## config.mk

```make
export PLATFORM = asap7
export DESIGN_NAME = serial_subtractor_flat
export DESIGN_NICKNAME = d
export VERILOG_FILES = /design/src/rtl/serial_subtractor_if.sv /design/src/rtl/serial_subtractor.sv /design/src/flat_wrapper.sv
export SDC_FILE = /design/constraint.sdc
export NUM_CORES = 1
export LEC_CHECK = 0
export BUFFER_PORTS_ARGS = -buffer_cell BUFx2_ASAP7_75t_R
export CAP_MARGIN = 0
export CORE_MARGIN = 1.2
export CORE_UTILIZATION = 45
export CORNER = WC
export DETAILED_ROUTE_END_ITERATION = 10
export HOLD_SLACK_MARGIN = 15.0
export PLACE_DENSITY = 0.7
export SETUP_SLACK_MARGIN = 5.0
export SYNTH_ARGS = -nofsm -noshare
export SYNTH_HDL_FRONTEND = slang
export SYNTH_SLANG_ARGS = --single-unit
```

## constraint.sdc

```tcl
# times in ps, capacitances in fF
create_clock -name in_clk -period 270 [get_ports in_clk]
set_input_delay 13.5 -clock in_clk [delete_from_list [all_inputs] [get_ports in_clk]]
set_output_delay 13.5 -clock in_clk [all_outputs]
set_load 2 [all_outputs]
```

## src/rtl/serial_subtractor_if.sv

```systemverilog
// rtl/serial_subtractor_if.sv - start/busy/done handshake and operand/result bundle for serial_subtractor
interface serial_subtractor_if #(
  parameter int WIDTH = 4
);
  logic             in_start;
  logic [WIDTH-1:0] in_a;
  logic [WIDTH-1:0] in_b;
  logic             in_bi;
  logic             out_busy;
  logic             out_done;
  logic [WIDTH-1:0] out_d;
  logic             out_bo;

  modport master (
    output in_start, in_a, in_b, in_bi,
    input  out_busy, out_done, out_d, out_bo
  );

  modport slave (
    input  in_start, in_a, in_b, in_bi,
    output out_busy, out_done, out_d, out_bo
  );
endinterface

```

## src/rtl/serial_subtractor.sv

```systemverilog
// rtl/serial_subtractor.sv - bit-serial A - B - Bin, LSB first, one full-subtractor cell and a borrow flop
module serial_subtractor #(
  parameter int WIDTH = 4
) (
  input logic              in_clk,
  input logic              in_rst_n,
  serial_subtractor_if.slave bus
);
  localparam int CNT_W = (WIDTH > 1) ? $clog2(WIDTH) : 1;

  typedef enum logic [1:0] {
    IDLE  = 2'd0,
    SHIFT = 2'd1,
    DONE  = 2'd2
  } state_t;

  state_t           state_q, state_d;
  logic [WIDTH-1:0] a_q, a_d;
  logic [WIDTH-1:0] b_q, b_d;
  logic [WIDTH-1:0] r_q, r_d;
  logic             br_q, br_d;
  logic [CNT_W-1:0] cnt_q, cnt_d;
  logic [WIDTH-1:0] d_q, d_d;
  logic             bo_q, bo_d;

  logic             a0, b0, d_bit, br_next, cnt_last;
  logic [WIDTH-1:0] r_shift;

  assign a0       = a_q[0];
  assign b0       = b_q[0];
  assign d_bit    = a0 ^ b0 ^ br_q;
  assign br_next  = (~a0 & b0) | (~(a0 ^ b0) & br_q);
  assign cnt_last = (cnt_q == CNT_W'(WIDTH - 1));

  always_comb begin
    state_d = state_q;
    a_d     = a_q;
    b_d     = b_q;
    r_d     = r_q;
    br_d    = br_q;
    cnt_d   = cnt_q;
    d_d     = d_q;
    bo_d    = bo_q;
    // Result register fills from the MSB so after WIDTH shifts bit 0 lands at index 0.
    r_shift            = r_q >> 1;
    r_shift[WIDTH-1]   = d_bit;

    case (state_q)
      IDLE: begin
        if (bus.in_start) begin
          state_d = SHIFT;
          a_d     = bus.in_a;
          b_d     = bus.in_b;
          br_d    = bus.in_bi;
          cnt_d   = '0;
        end
      end
      SHIFT: begin
        a_d   = a_q >> 1;
        b_d   = b_q >> 1;
        r_d   = r_shift;
        br_d  = br_next;
        cnt_d = cnt_q + CNT_W'(1);
        if (cnt_last) begin
          state_d = DONE;
          d_d     = r_shift;
          bo_d    = br_next;
        end
      end
      DONE: begin
        state_d = IDLE;
      end
      default: begin
        state_d = IDLE;
      end
    endcase
  end

  always_ff @(posedge in_clk or negedge in_rst_n) begin
    if (!in_rst_n) begin
      state_q <= IDLE;
      a_q     <= '0;
      b_q     <= '0;
      r_q     <= '0;
      br_q    <= 1'b0;
      cnt_q   <= '0;
      d_q     <= '0;
      bo_q    <= 1'b0;
    end else begin
      state_q <= state_d;
      a_q     <= a_d;
      b_q     <= b_d;
      r_q     <= r_d;
      br_q    <= br_d;
      cnt_q   <= cnt_d;
      d_q     <= d_d;
      bo_q    <= bo_d;
    end
  end

  assign bus.out_busy = (state_q == SHIFT);
  assign bus.out_done = (state_q == DONE);
  assign bus.out_d    = d_q;
  assign bus.out_bo   = bo_q;
endmodule
```

## src/flat_wrapper.sv

```systemverilog
// flat-port wrapper written by rule: the top's interface ports become plain ports
module serial_subtractor_flat 
#(
  parameter int WIDTH = 4
)
  (in_clk, in_rst_n, bus_in_start, bus_in_a, bus_in_b, bus_in_bi, bus_out_busy, bus_out_done, bus_out_d, bus_out_bo);
  serial_subtractor_if #(.WIDTH(WIDTH)) bus_i ();
  input logic in_clk;
  input logic in_rst_n;
  input wire logic [$bits(bus_i.in_start)-1:0] bus_in_start;
  input wire logic [$bits(bus_i.in_a)-1:0] bus_in_a;
  input wire logic [$bits(bus_i.in_b)-1:0] bus_in_b;
  input wire logic [$bits(bus_i.in_bi)-1:0] bus_in_bi;
  output wire logic [$bits(bus_i.out_busy)-1:0] bus_out_busy;
  output wire logic [$bits(bus_i.out_done)-1:0] bus_out_done;
  output wire logic [$bits(bus_i.out_d)-1:0] bus_out_d;
  output wire logic [$bits(bus_i.out_bo)-1:0] bus_out_bo;
  assign bus_i.in_start = bus_in_start;
  assign bus_i.in_a = bus_in_a;
  assign bus_i.in_b = bus_in_b;
  assign bus_i.in_bi = bus_in_bi;
  assign bus_out_busy = bus_i.out_busy;
  assign bus_out_done = bus_i.out_done;
  assign bus_out_d = bus_i.out_d;
  assign bus_out_bo = bus_i.out_bo;
  serial_subtractor #(.WIDTH(WIDTH)) u_core (.in_clk(in_clk), .in_rst_n(in_rst_n), .bus(bus_i));
endmodule
```

==> results of run 1 <==
==> critical path: stages (launching register included) <==
cell and delay (ps):
DFFASRHQNx1 112, INVx2 23, FAx1 86, AND4x1 63
AO21x2 27
==> worst max-delay path by stage <==
stage | start | end | slack (ps)
floorplan | u_core.b_q[0] | u_core.bus.out_d[3] | -33
global route | u_core.b_q[0] | u_core.bus.out_d[3] | -72
global placement | u_core.b_q[0] | u_core.bus.out_d[3] | -32
finish | u_core.b_q[0] | u_core.bus.out_d[3] | -67
detailed placement | u_core.b_q[0] | u_core.bus.out_d[3] | -47
CTS | u_core.state_q[0] | bus_out_done | -53
==> per-layer routing <==
metal / part of all wire, % / wire length [um]
M3: 50 / 164
M2: 36 / 117
M7: 0 / 0
M6: 0 / 0
M5: 6.7 / 22
M4: 7.3 / 24
==> stage by stage <==
stage | cell area (um^2) | utilization [%] | std cells | TNS, ps
final | 22.85 | 68.46 | 219 | -684.9
after global routing | 22.85 | 68.46 | 219 | -846.7
after CTS | 22.66 | 67.89 | 218 | -646.9
after detailed placement | 20.14 | 60.33 | 195 | -230.8
after global placement | 20.14 | 60.33 | 195 | -183.6
after floorplan | 16.93 | - | 126 | -147.7
==> cell usage in the layout, fill, tap and decap left out, drive strengths merged <==
| master | count |
|---|---|
| FA | 1 |
| INV | 23 |
| OR4 | 1 |
| AND2 | 4 |
| AO32 | 7 |
| AO221 | 2 |
| AND4 | 5 |
| DFFASRHQN | 21 |
| AND3 | 10 |
| AO22 | 4 |
| NOR2 | 2 |
| AOI21 | 7 |
| AOI211 | 6 |
| NAND2 | 1 |
| AO21 | 3 |
| OA21 | 1 |
| TIEHI | 21 |
| BUF | 57 |
| OAI21 | 1 |
==> report_power, final <==
part | total [uW] | leakage, uW | internal, uW | switching [uW]
sequential | 149 | 0.0509 | 122 | 27.1
combinational | 256 | 0.169 | 138 | 118
clock | 33.2 | 0.00377 | 11.8 | 21.5
total | 439 | 0.224 | 272 | 167
==> registers in the layout (all words and copies together), names as in the netlist <==
register and flops:
u_core.a_q 4, u_core.b_q 4, u_core.bus.out_d 4, u_core.r_q 3, u_core.cnt_q 2, u_core.state_q 2
u_core.br_q 1, u_core.bus.out_bo 1
==> logic make-up (layout without fill, tap and decap cells) <==
| group | after synthesis | after routing | share of synthesized area, % |
|---|---|---|---|
| adders and majority gates | 1 | 1 | 1.280 |
| DFF | 21 | 21 | 49.91 |
| other | 1 | 21 | 0.2742 |
| and+or+nand+nor | 23 | 23 | 13.62 |
| AOI/OAI and AO/OA | 31 | 31 | 25.05 |
| buffers and inverters | 29 | 80 | 9.872 |
==> area by class of cell <==
type | count | area [um^2]
well taps | 42 | 1.225
fillers | 187 | 10.53
tie cells | 21 | 0.9185
clock buffers | 4 | 0.2916
repair buffers | 53 | 4.913
multi-input cells | 55 | 6.430
flip-flops and latches | 21 | 7.961
inverters | 23 | 1.108
==> repair_timing <==
item	in CTS	in global routing
resized for setup	26	4
endpoints found under the setup margin	21	23
setup buffers	8	1
endpoints found under the hold margin	29	0
pin swaps	5	6
hold buffers	11	0
==> summary.txt, run 1 <==
Status
  • Outcome: finished with violations
  • Violated checks: negative setup slack

Yosys
  • Gate Count Post-Synth: between 100 and 150
  • Top FF cell, synth: DFFASRHQNx1
  • Synth top area share: between 40% and 50%
  • Post-synthesis sequential area ratio: 49.91%
  • Mapped Avg Cell Area: 0.1505 um^2
  • Cell taking the most area after synthesis: DFFASRHQNx1
  • Commonest cells post-synth: INVx1, DFFASRHQNx1, AND3x1
  • Synth Cell Area: between 15 and 20 um^2
  • Ys Warns: 1
  • Most frequent cell after synthesis: INVx1
  • Number of synthesized register bits: 21
  • Asr flop ratio synth: 100.0%
  • Unique masters post-synth: 23
  • Top post-synthesis cells by area: DFFASRHQNx1, AOI211x1, INVx1, AND3x1, AO32x1

Hold path
  • Hold Crit Start: bus_in_a[1]
  • HP Class: in -> reg
  • WHS Endpoint: u_core.a_q[1]
  • Hold depth: 5

Clocking
  • Root buf cell: BUFx2
  • Clk slew on worst S/H paths: ~56 ps
  • CTS sink cnt: 21
  • Clock tree buffer depth: 2
  • Worst skew pair latency: around 70 ps
  • CTS tree: built
  • CTS Buf Count: 3
  • H-tree levels: 1

Route
  • Total Wirelength: 329 um
  • Routed len/inst: 1.502 um
  • DR iter-0 viols: 60
  • Antenna Nets Post-Route: 0
  • Avg Vias per Cell: ~6
  • Vias: 1,294
  • Drt drc: 0
  • Pre-Repair DR Iteration Count: 2

Global route
  • Maximum number of pins on one net before global-route repair: 22
  • M2 usage: around 14%
  • Vias in the first global route: 1,290
  • M3 global-route usage: about an eighth
  • GR Util M4: under 10%
  • First-pass GRT wire length: 562 um
  • Total gr overflow: 0
  • Most Crowded Layer GR: M2
  • Overall global routing resource usage: 6.376%

STA
  • Worst slew margin: a little under three fifths
  • Setup ws final: -66.62 ps
  • RSZ-0062 raised after global routing: true
  • Worst-case hold slack: ~18 ps
  • Final setup violating endpoints: 23
  • Clk_skew: between 7 and 8 ps
  • Max Slew Vio Count: 0
  • Worst slew pin tran: between 100 and 150 ps
  • Min Clock Period, post-route: 336.6 ps
  • Final Hold Fails: 0
  • Final period util: 124.7%
  • Peak Freq: between 2000 and 3000 MHz

Die
  • Core Box Area: approximately 33 um^2
  • Row Count: 21
  • IO Count: 19
  • Die X: between 8 and 9 um
  • Die H: around 8.4 um
  • Die area: between 60 and 70 um^2
  • Initial core utilization: 47.79%

Critical path
  • Worst R2R Path Depth: 4
  • Reg2Reg Setup Slack: -67 ps
  • Reg2reg start: u_core.b_q[0]
  • Critical path class: reg -> reg
  • Crit. End Element: flip-flop
  • Crit Path Max Fanout: 2
  • Data arrival, critical path: ~380 ps
  • Crit path launch type: flip-flop
  • RR Endpoint: u_core.bus.out_d[3]
  • Worst endpoint required time: roughly 310 ps

Placed design
  • Gpl congestion: approximately 0.46
  • I/O Buffers: 18
  • HPWL Detailed: ~240 um
  • Place WS: -46.54 ps

Layout
  • Antenna cell count: 0
  • Layout area overhead: 43.23%
  • Fin nets: between 150 and 200
  • Proportion of layout cells with a drive suffix above 1: 39.55%

Flow run
  • Max_cap viols: 0

Power
  • Total Power: between 400 and 500 uW
  • Lkg Pwr: ~0.22 uW
  • Pwr Density: about 19,000 nW/um^2
  • Worst VDD drop: 11,640 uV
Power figures use the tool's default switching activity.
==> run 2: changes to the inputs <==
Settings changed: ABC_AREA set to 1, PLACE_DENSITY 0.7 to 0.69.
==> run 2 against run 1 <==
Net effect:
- the run still ends with negative setup slack unresolved
- register-to-register slack improved by 23 ps
- hold slack got worse by 1.6 ps
- synthesized cell count rose by 12%
- clock-buffer cell count did not move
- non-clock buffer count rose by 17
- sequential share of layout area fell by 5.9 points
- critical path type unchanged
- critical path depth rose by 2
==> summary.txt, run 2 <==
Power
  • Worst VDD drop: 6333 uV (-46%)
  • Clk pwr share: 6.3% (-1.3 points)
  • P_int: 304.7 uW (+12%)
  • Net load switching power: 222.9 uW (+34%)
  • Pwr Density: 19,190 nW/um^2 (-0.11%)
  • Combinational share of power: 67.6% (+9.2 points)
  • Lkg Pwr: 0.2994 uW (+34%)
  • Switching share of power: 42.23% (+4.3 points)
  • Sequential power share: 26.1% (-7.9 points)

Clocking
  • H-tree levels: 1 (unchanged)
  • Root buf cell: BUFx2
  • CTS Buf Count: 3 (unchanged)
  • CTS sink cnt: 21 (unchanged)
  • Worst skew pair latency: 70 ps (about the same)
  • Clk slew on worst S/H paths: 55 ps (about the same)
  • CTS tree: built
  • Clock tree buffer depth: 2 (unchanged)

Placed design
  • Post-Place Cells: 217 (+11%)
  • Gpl congestion: 0.4841 (+6.1%)
  • HPWL Detailed: 229.6 um (-2.8%)
  • I/O Buffers: 18 (unchanged)

Layout
  • FILL cells: 165 (-12%)
  • Register area: 7.961 um^2 (unchanged)
  • Finished Layout Cells: 253 (+16%)
  • Final Util: 73.94% (+5.5 points)
  • Commonest non-fill, non-tap cell in the layout: BUFx2
  • Proportion of layout cells with a drive suffix above 1: 48.80% (+9.3 points)
  • Antenna cell count: 0 (unchanged)
  • Commonest non-fill, non-tap cells in the layout: BUFx2, DFFASRHQNx1, TIEHIx1
  • Layout area overhead: 53.16%
  • Area occupied by multi-input gates: 9.010 um^2 (+40%)
  • Fin nets: 223 (+17%)

Yosys
  • Top FF cell, synth: DFFASRHQNx1
  • Synth Cell Area: 17.96 um^2 (+13%)
  • Commonest cells post-synth: INVx1, DFFASRHQNx1, OAI21x1
  • Top post-synthesis cells by area: DFFASRHQNx1, OAI21x1, NOR3x1, NAND2x2, INVx1
  • Synth top area share: 44.32% (-5.6 points)
  • Cell taking the most area after synthesis: DFFASRHQNx1
  • Asr flop ratio synth: 100.0% (unchanged)
  • Post-synthesis sequential area ratio: 44.32% (-5.6 points)
  • Number of synthesized register bits: 21 (unchanged)
  • Gate Count Post-Synth: 119 (+12%)
  • Ys Warns: 1 (unchanged)
  • Unique masters post-synth: 20 (-13%)
  • Most frequent cell after synthesis: INVx1
  • Mapped Avg Cell Area: 0.1509 um^2 (+0.31%)

Die
  • Initial core utilization: 48.28% (+0.48 points)
  • Die H: 8.717 um (+4.4%)
  • Core Box Area: 37.21 um^2 (+11%)
  • IO Count: 19 (unchanged)
  • Row Count: 22 (+4.8%)
  • Die area: 75.99 um^2 (+8.9%)
  • Die X: 8.717 um (+4.4%)

Critical path
  • Critical path class: reg -> reg
  • Crit. End Element: flip-flop
  • Worst R2R Path Depth: 6 (+2)
  • Critical path cell sequence: BUFx6f > BUFx6f > AOI21x1 > BUFx6f > OAI21x1 > NAND2x2
  • Worst endpoint required time: 315 ps (about the same)
  • RR Endpoint: u_core.b_q[0]
  • Reg2reg start: u_core.state_q[0]
  • CP max stage cell: DFFASRHQNx1
  • Crit Path Max Fanout: 8 (+6)
  • Reg2Reg Setup Slack: -44 ps (+23 ps)
  • Cell mode on critical path: BUFx6f
  • Worst path max stage delay: 103 ps (-8 ps)
  • Data arrival, critical path: 359 ps (-21 ps)
  • Crit path launch type: flip-flop

STA
  • Final Hold Fails: 0 (unchanged)
  • Clk_skew: 6.633 ps (-0.6017 ps)
  • Max Slew Vio Count: 0 (unchanged)
  • RSZ-0062 raised after global routing: true
  • Min Clock Period, post-route: 314.0 ps (-22.61 ps)
  • Worst slew pin tran: 147.7 ps (+10.62 ps)
  • Final period util: 116.3% (-8.4 points)
  • Worst slew margin: 53.84% (-3.3 points)
  • Setup TNS: -593.2 ps (+91.67 ps)
  • Peak Freq: 3185 MHz (+7.2%)
  • Final setup violating endpoints: 23 (unchanged)
  • Setup ws final: -44.01 ps (+22.61 ps)

Hold path
  • HP Class: in -> reg
  • Hold depth: 6 (+1)
  • WHS Endpoint: u_core.a_q[0]
  • Hold Crit Start: bus_in_a[0]

Route
  • Avg Vias per Cell: 5.012 (-15%)
  • Pre-Repair DR Iteration Count: 2 (unchanged)
  • M4 routed WL: 21 um (-13%)
  • M3 WL post-DR: 164 um (unchanged)
  • Total Wirelength: 314 um (-4.6%)
  • Drt drc: 0 (unchanged)
  • Vias: 1,268 (-2.0%)
  • WL M2: 116 um (-0.85%)
  • Routed len/inst: 1.241 um (-17%)
  • DR iter-0 viols: 4 (-93%)
  • Antenna Nets Post-Route: 0 (unchanged)

Status
  • Outcome: finished with violations
  • Violated checks: negative setup slack

Global route
  • Maximum number of pins on one net before global-route repair: 22 (unchanged)
  • Overall global routing resource usage: 5.841% (-0.54 points)
  • First-pass GRT wire length: 574 um (+2.1%)
  • Total gr overflow: 0 (unchanged)
  • Vias in the first global route: 1,343 (+4.1%)

Flow run
  • Max_cap viols: 0 (unchanged)
run 2: changes by cell type after synthesis, sizes merged, moves of 4 or more:
cell    change
NOR3        +7
AO22        -4
AND3        -9
OAI21      +15
NOR2        +4
NAND2      +13
AO32        -7
AOI211      -6
AND4        -5
OR2         +5
NAND3       +5
run 2: cells by family (layout without fill, tap and decap cells):
kind of cell,count (synthesis),count (layout),share of synthesized area [%]
flops,21,21,44.32
fa+ha+maj,1,1,1.136
buf+inv,28,98,9.821
compound gates,28,28,17.53
other cells,1,21,0.2435
simple gates,40,40,26.95
run 2: routing by layer:
layer	vias to the layer above	part of all wire [%]	GRT usage (%)
M1	521	-	-
M2	691	37	12.46
M3	43	52	12.16
M4	13	6.7	1.704
M5	0	4.1	2.050
M6	0	0	0
M7	-	0	0
run 2: power groups by stage:
stage               logic [uW]  registers [uW]  clock network [uW]
floorplan                  221             140                   0
global placement           282             138                   0
global route               376             140                36.4
finish                     357             138                33.5
detailed placement         285             139                   0
CTS                        350             137                34.2
run 2: critical path: cells and delay by family, from the launching register on:
family	cells	cell delay, ps
buffers and inverters	3	107
AND/OR/NAND/NOR	1	18
flip-flops	1	103
AO/OA/AOI/OAI	2	57
run 2: how the worst max path moves through the flow:
stage	slack (ps)	cells past startpoint	startpoint	endpoint
after floorplan	-51	5	u_core.state_q[0]	u_core.b_q[0]
final	-44	6	u_core.state_q[0]	u_core.b_q[0]
after global placement	-23	6	u_core.state_q[1]	u_core.a_q[0]
after CTS	-44	5	u_core.state_q[0]	bus_out_done
after detailed placement	-29	4	u_core.br_q	u_core.bus.out_d[3]
after global routing	-55	5	u_core.state_q[1]	bus_out_busy
run 2: final cells by class:
| type | count | share of cell area [%] |
|---|---|---|
| Multi-Input combinational cell | 69 | 32.75 |
| Sequential cell | 21 | 28.93 |
| Timing Repair Buffer | 70 | 24.59 |
| Inverter | 24 | 4.663 |
| Tap cell | 44 | 4.663 |
| Tie cell | 21 | 3.339 |
| Clock buffer | 4 | 1.060 |
run 2: repair_timing:
item | CTS | global route
hold endpoints to repair | 31 | 0
resized for setup | 33 | 7
hold buffers | 20 | 0
pin swaps | 7 | 5
endpoints found under the setup margin | 19 | 23
setup buffers | 10 | 2
run 2: per-stage QoR:
stage | total power, uW | hold slack [ps] | cell area [um^2] | setup WS, ps
2_1_floorplan | 360.7 | -14.75 | 19.74 | -51.37
3_3_place_gp | 420.1 | 44.27 | 23.63 | -23.01
3_5_place_dp | 423.9 | 45.84 | 23.63 | -29.14
4_1_cts | 521.5 | 15.90 | 27.16 | -43.63
5_1_grt | 551.9 | 15.45 | 27.51 | -55.33
6_report | 527.9 | 16.19 | 27.51 | -44.01
==> run 3: changes to the inputs <==
Settings changed: CORE_UTILIZATION 45 to 51, PLACE_DENSITY 0.69 to 0.76.
==> run 3 against run 2 <==
Net effect:
- the flow still finishes with violations (negative setup slack)
- sequential cell count unchanged
- register-to-register slack worse by 9.9 ps
- non-clock buffer count grew 5
- clock skew is 1.5 ps higher
- wire length increased by 34%
- critical path type is now reg -> out
- largest cell class unchanged
- highest routed layer unchanged
==> summary.txt, run 3 (synthesized netlist as in run 2, its figures left out) <==
Route
  • Pre-Repair DR Iteration Count: 2 (unchanged)
  • M4 routed WL: 41 um (+95%)
  • Antenna Nets Post-Route: 0 (unchanged)
  • WL M2: 139 um (+20%)
  • Routed len/inst: 1.645 um (+33%)
  • M3 WL post-DR: 227 um (+38%)
  • Vias: 1,375 (+8.4%)
  • DR iter-0 viols: 14 (+10)
  • Total Wirelength: 421 um (+34%)
  • Avg Vias per Cell: 5.371 (+7.2%)
  • Drt drc: 0 (unchanged)

Power
  • Lkg Pwr: 0.3065 uW (+2.4%)
  • Total Power: 557.4 uW (+5.6%)
  • Combinational share of power: 68.4% (+0.8 points)
  • Pwr Density: 19,850 nW/um^2 (+3.4%)
  • Sequential power share: 25.1% (-1.0 points)
  • Switching share of power: 43.94% (+1.7 points)
  • Net load switching power: 244.9 uW (+9.9%)
  • Clk pwr share: 6.5% (+0.2 points)
  • Worst VDD drop: 14,960 uV (+140%)
  • P_int: 312.1 uW (+2.4%)

Hold path
  • HP Class: in -> async

STA
  • RSZ-0062 raised after global routing: true
  • Min Clock Period, post-route: 329.4 ps (+15.41 ps)
  • Peak Freq: 3036 MHz (-4.7%)
  • Final setup violating endpoints: 23 (unchanged)
  • Worst slew margin: 53.04% (-0.79 points)
  • Worst slew pin tran: 150.3 ps (+2.543 ps)
  • Setup ws final: -59.43 ps (-15.41 ps)
  • Clk_skew: 8.149 ps (+1.515 ps)
  • Final period util: 122.0% (+5.7 points)
  • Max Slew Vio Count: 0 (unchanged)
  • Final Hold Fails: 0 (unchanged)

Global route
  • Overall global routing resource usage: 7.053% (+1.2 points)
  • Maximum number of pins on one net before global-route repair: 22 (unchanged)
  • Vias in the first global route: 1,368 (+1.9%)
  • First-pass GRT wire length: 620 um (+8.0%)
  • Total gr overflow: 0 (unchanged)

Status
  • Violated checks: negative setup slack
  • Outcome: finished with violations

Clocking
  • CTS Buf Count: 3 (unchanged)
  • Clk slew on worst S/H paths: 67 ps (+12 ps)
  • H-tree levels: 1 (unchanged)
  • Root buf cell: BUFx2
  • Clock tree buffer depth: 2 (unchanged)
  • CTS tree: built
  • CTS sink cnt: 21 (unchanged)
  • Worst skew pair latency: 74 ps (+4 ps)

Critical path
  • Critical Path Start: u_core.state_q[1]
  • CP Capture Point: bus_out_busy
  • Crit. End Element: output pin
  • Crit Path Max Fanout: 4 (-4)
  • Reg2reg start: u_core.state_q[0]
  • Crit path launch type: flip-flop
  • Worst endpoint required time: 257 ps (-58 ps)
  • Reg2Reg Setup Slack: -54 ps (-10 ps)
  • RR Endpoint: u_core.b_q[1]
  • Worst R2R Path Depth: 6 (unchanged)
  • Data arrival, critical path: 316 ps (-43 ps)
  • Critical path class: reg -> out

Die
  • Die X: 8.334 um (-4.4%)
  • Core Box Area: 33.37 um^2 (-10%)
  • IO Count: 19 (unchanged)
  • Die H: 8.334 um (-4.4%)
  • Die area: 69.46 um^2 (-8.6%)
  • Initial core utilization: 53.82% (+5.5 points)
  • Row Count: 21 (-4.5%)

Layout
  • FILL cells: 140 (-15%)
  • Layout area overhead: 56.33%
  • Final Util: 84.14% (+10 points)
  • Proportion of layout cells with a drive suffix above 1: 51.87% (+3.1 points)
  • Post-Layout Inst Area: 28.08 um^2 (+2.1%)
  • Commonest non-fill, non-tap cell in the layout: BUFx2
  • Fin nets: 228 (+2.2%)
  • Antenna cell count: 0 (unchanged)
  • Finished Layout Cells: 256 (+1.2%)
  • Commonest non-fill, non-tap cells in the layout: BUFx2, DFFASRHQNx1, TIEHIx1

Placed design
  • I/O Buffers: 18 (unchanged)
  • Post-Place Cells: 216 (-0.46%)
  • Gpl congestion: 0.4777 (-1.3%)
  • Cell Area, Placed: 23.61 um^2 (-0.12%)
  • HPWL Detailed: 239.8 um (+4.4%)
  • Place WS: -35.20 ps (-6.059 ps)

Flow run
  • Max_cap viols: 0 (unchanged)
## run 3: cell types whose count changed in the layout (fill, tap and decap cells not counted)
| cell | before | now |
|---|---|---|
| NOR2x2 | 3 | 6 |
| BUFx12f | 2 | 4 |
| BUFx2 | 52 | 56 |
| BUFx6f | 17 | 12 |
| BUFx3 | 3 | 6 |
| INVx2 | 3 | 4 |
| NOR2x1 | 3 | 0 |
| INVx4 | 1 | 2 |
| INVx1 | 19 | 18 |
## run 3: repair_timing
action | in CTS | in global routing
endpoints found under the hold margin | 31 | 0
endpoints found under the setup margin | 22 | 23
gates cloned | 1 | 0
hold buffers | 24 | 0
pin swaps | 4 | 6
gates resized for setup | 23 | 16
setup buffers | 9 | 3
## run 3: critical path: stages, from the launching register on
cell	delay [ps]
DFFASRHQNx1	108
BUFx6f	43
INVx11	14
NOR2x2	18
BUFx6f	31
BUFx6f	26
## run 3: area by class of cell
type	count	area, um^2	area share, %
clock buffers	3	0.2187	0.7788
repair buffers	75	7.188	25.60
well taps	42	1.225	4.361
multi-input cells	69	9.185	32.71
inverters	24	1.298	4.621
tie cells	21	0.9185	3.271
flip-flops and latches	21	7.961	28.35
clock inverters	1	0.08748	0.3115
## run 3: routing by layer
| layer | GRT usage [%] | up-vias | share of wire, % |
|---|---|---|---|
| M1 | - | 532 | - |
| M2 | 15.22 | 750 | 33 |
| M3 | 15.00 | 82 | 54 |
| M4 | 2.040 | 11 | 9.7 |
| M5 | 2.054 | 0 | 3.1 |
| M6 | 0 | 0 | 0 |
| M7 | 0 | - | 0 |
## run 3: worst min path at each step
stage            startpoint                end  slack, ps  depth (start not counted)
6_report           in_rst_n      u_core.b_q[1]         18                          4
5_1_grt            in_rst_n      u_core.b_q[1]         22                          4
4_1_cts        bus_in_start  u_core.state_q[0]         18                          4
3_5_place_dp       in_rst_n      u_core.b_q[1]         44                          1
3_3_place_gp       in_rst_n      u_core.b_q[1]         43                          1
2_1_floorplan      in_rst_n      u_core.a_q[0]        -15                          0
## run 3: power by group through the flow
stage	clock network, uW	registers [uW]	logic, uW
after floorplan	0	140	221
after global placement	0	139	283
after detailed placement	0	140	287
after CTS	35.1	138	335
after global routing	37.6	142	396
final	36.2	140	381
## run 3: metrics by stage
stage               hold WS [ps]  TNS [ps]
floorplan                 -14.75    -614.2
global placement           42.95    -246.2
detailed placement         44.37    -280.7
CTS                        18.49    -809.6
global route               21.71     -1079
finish                     17.67    -870.9
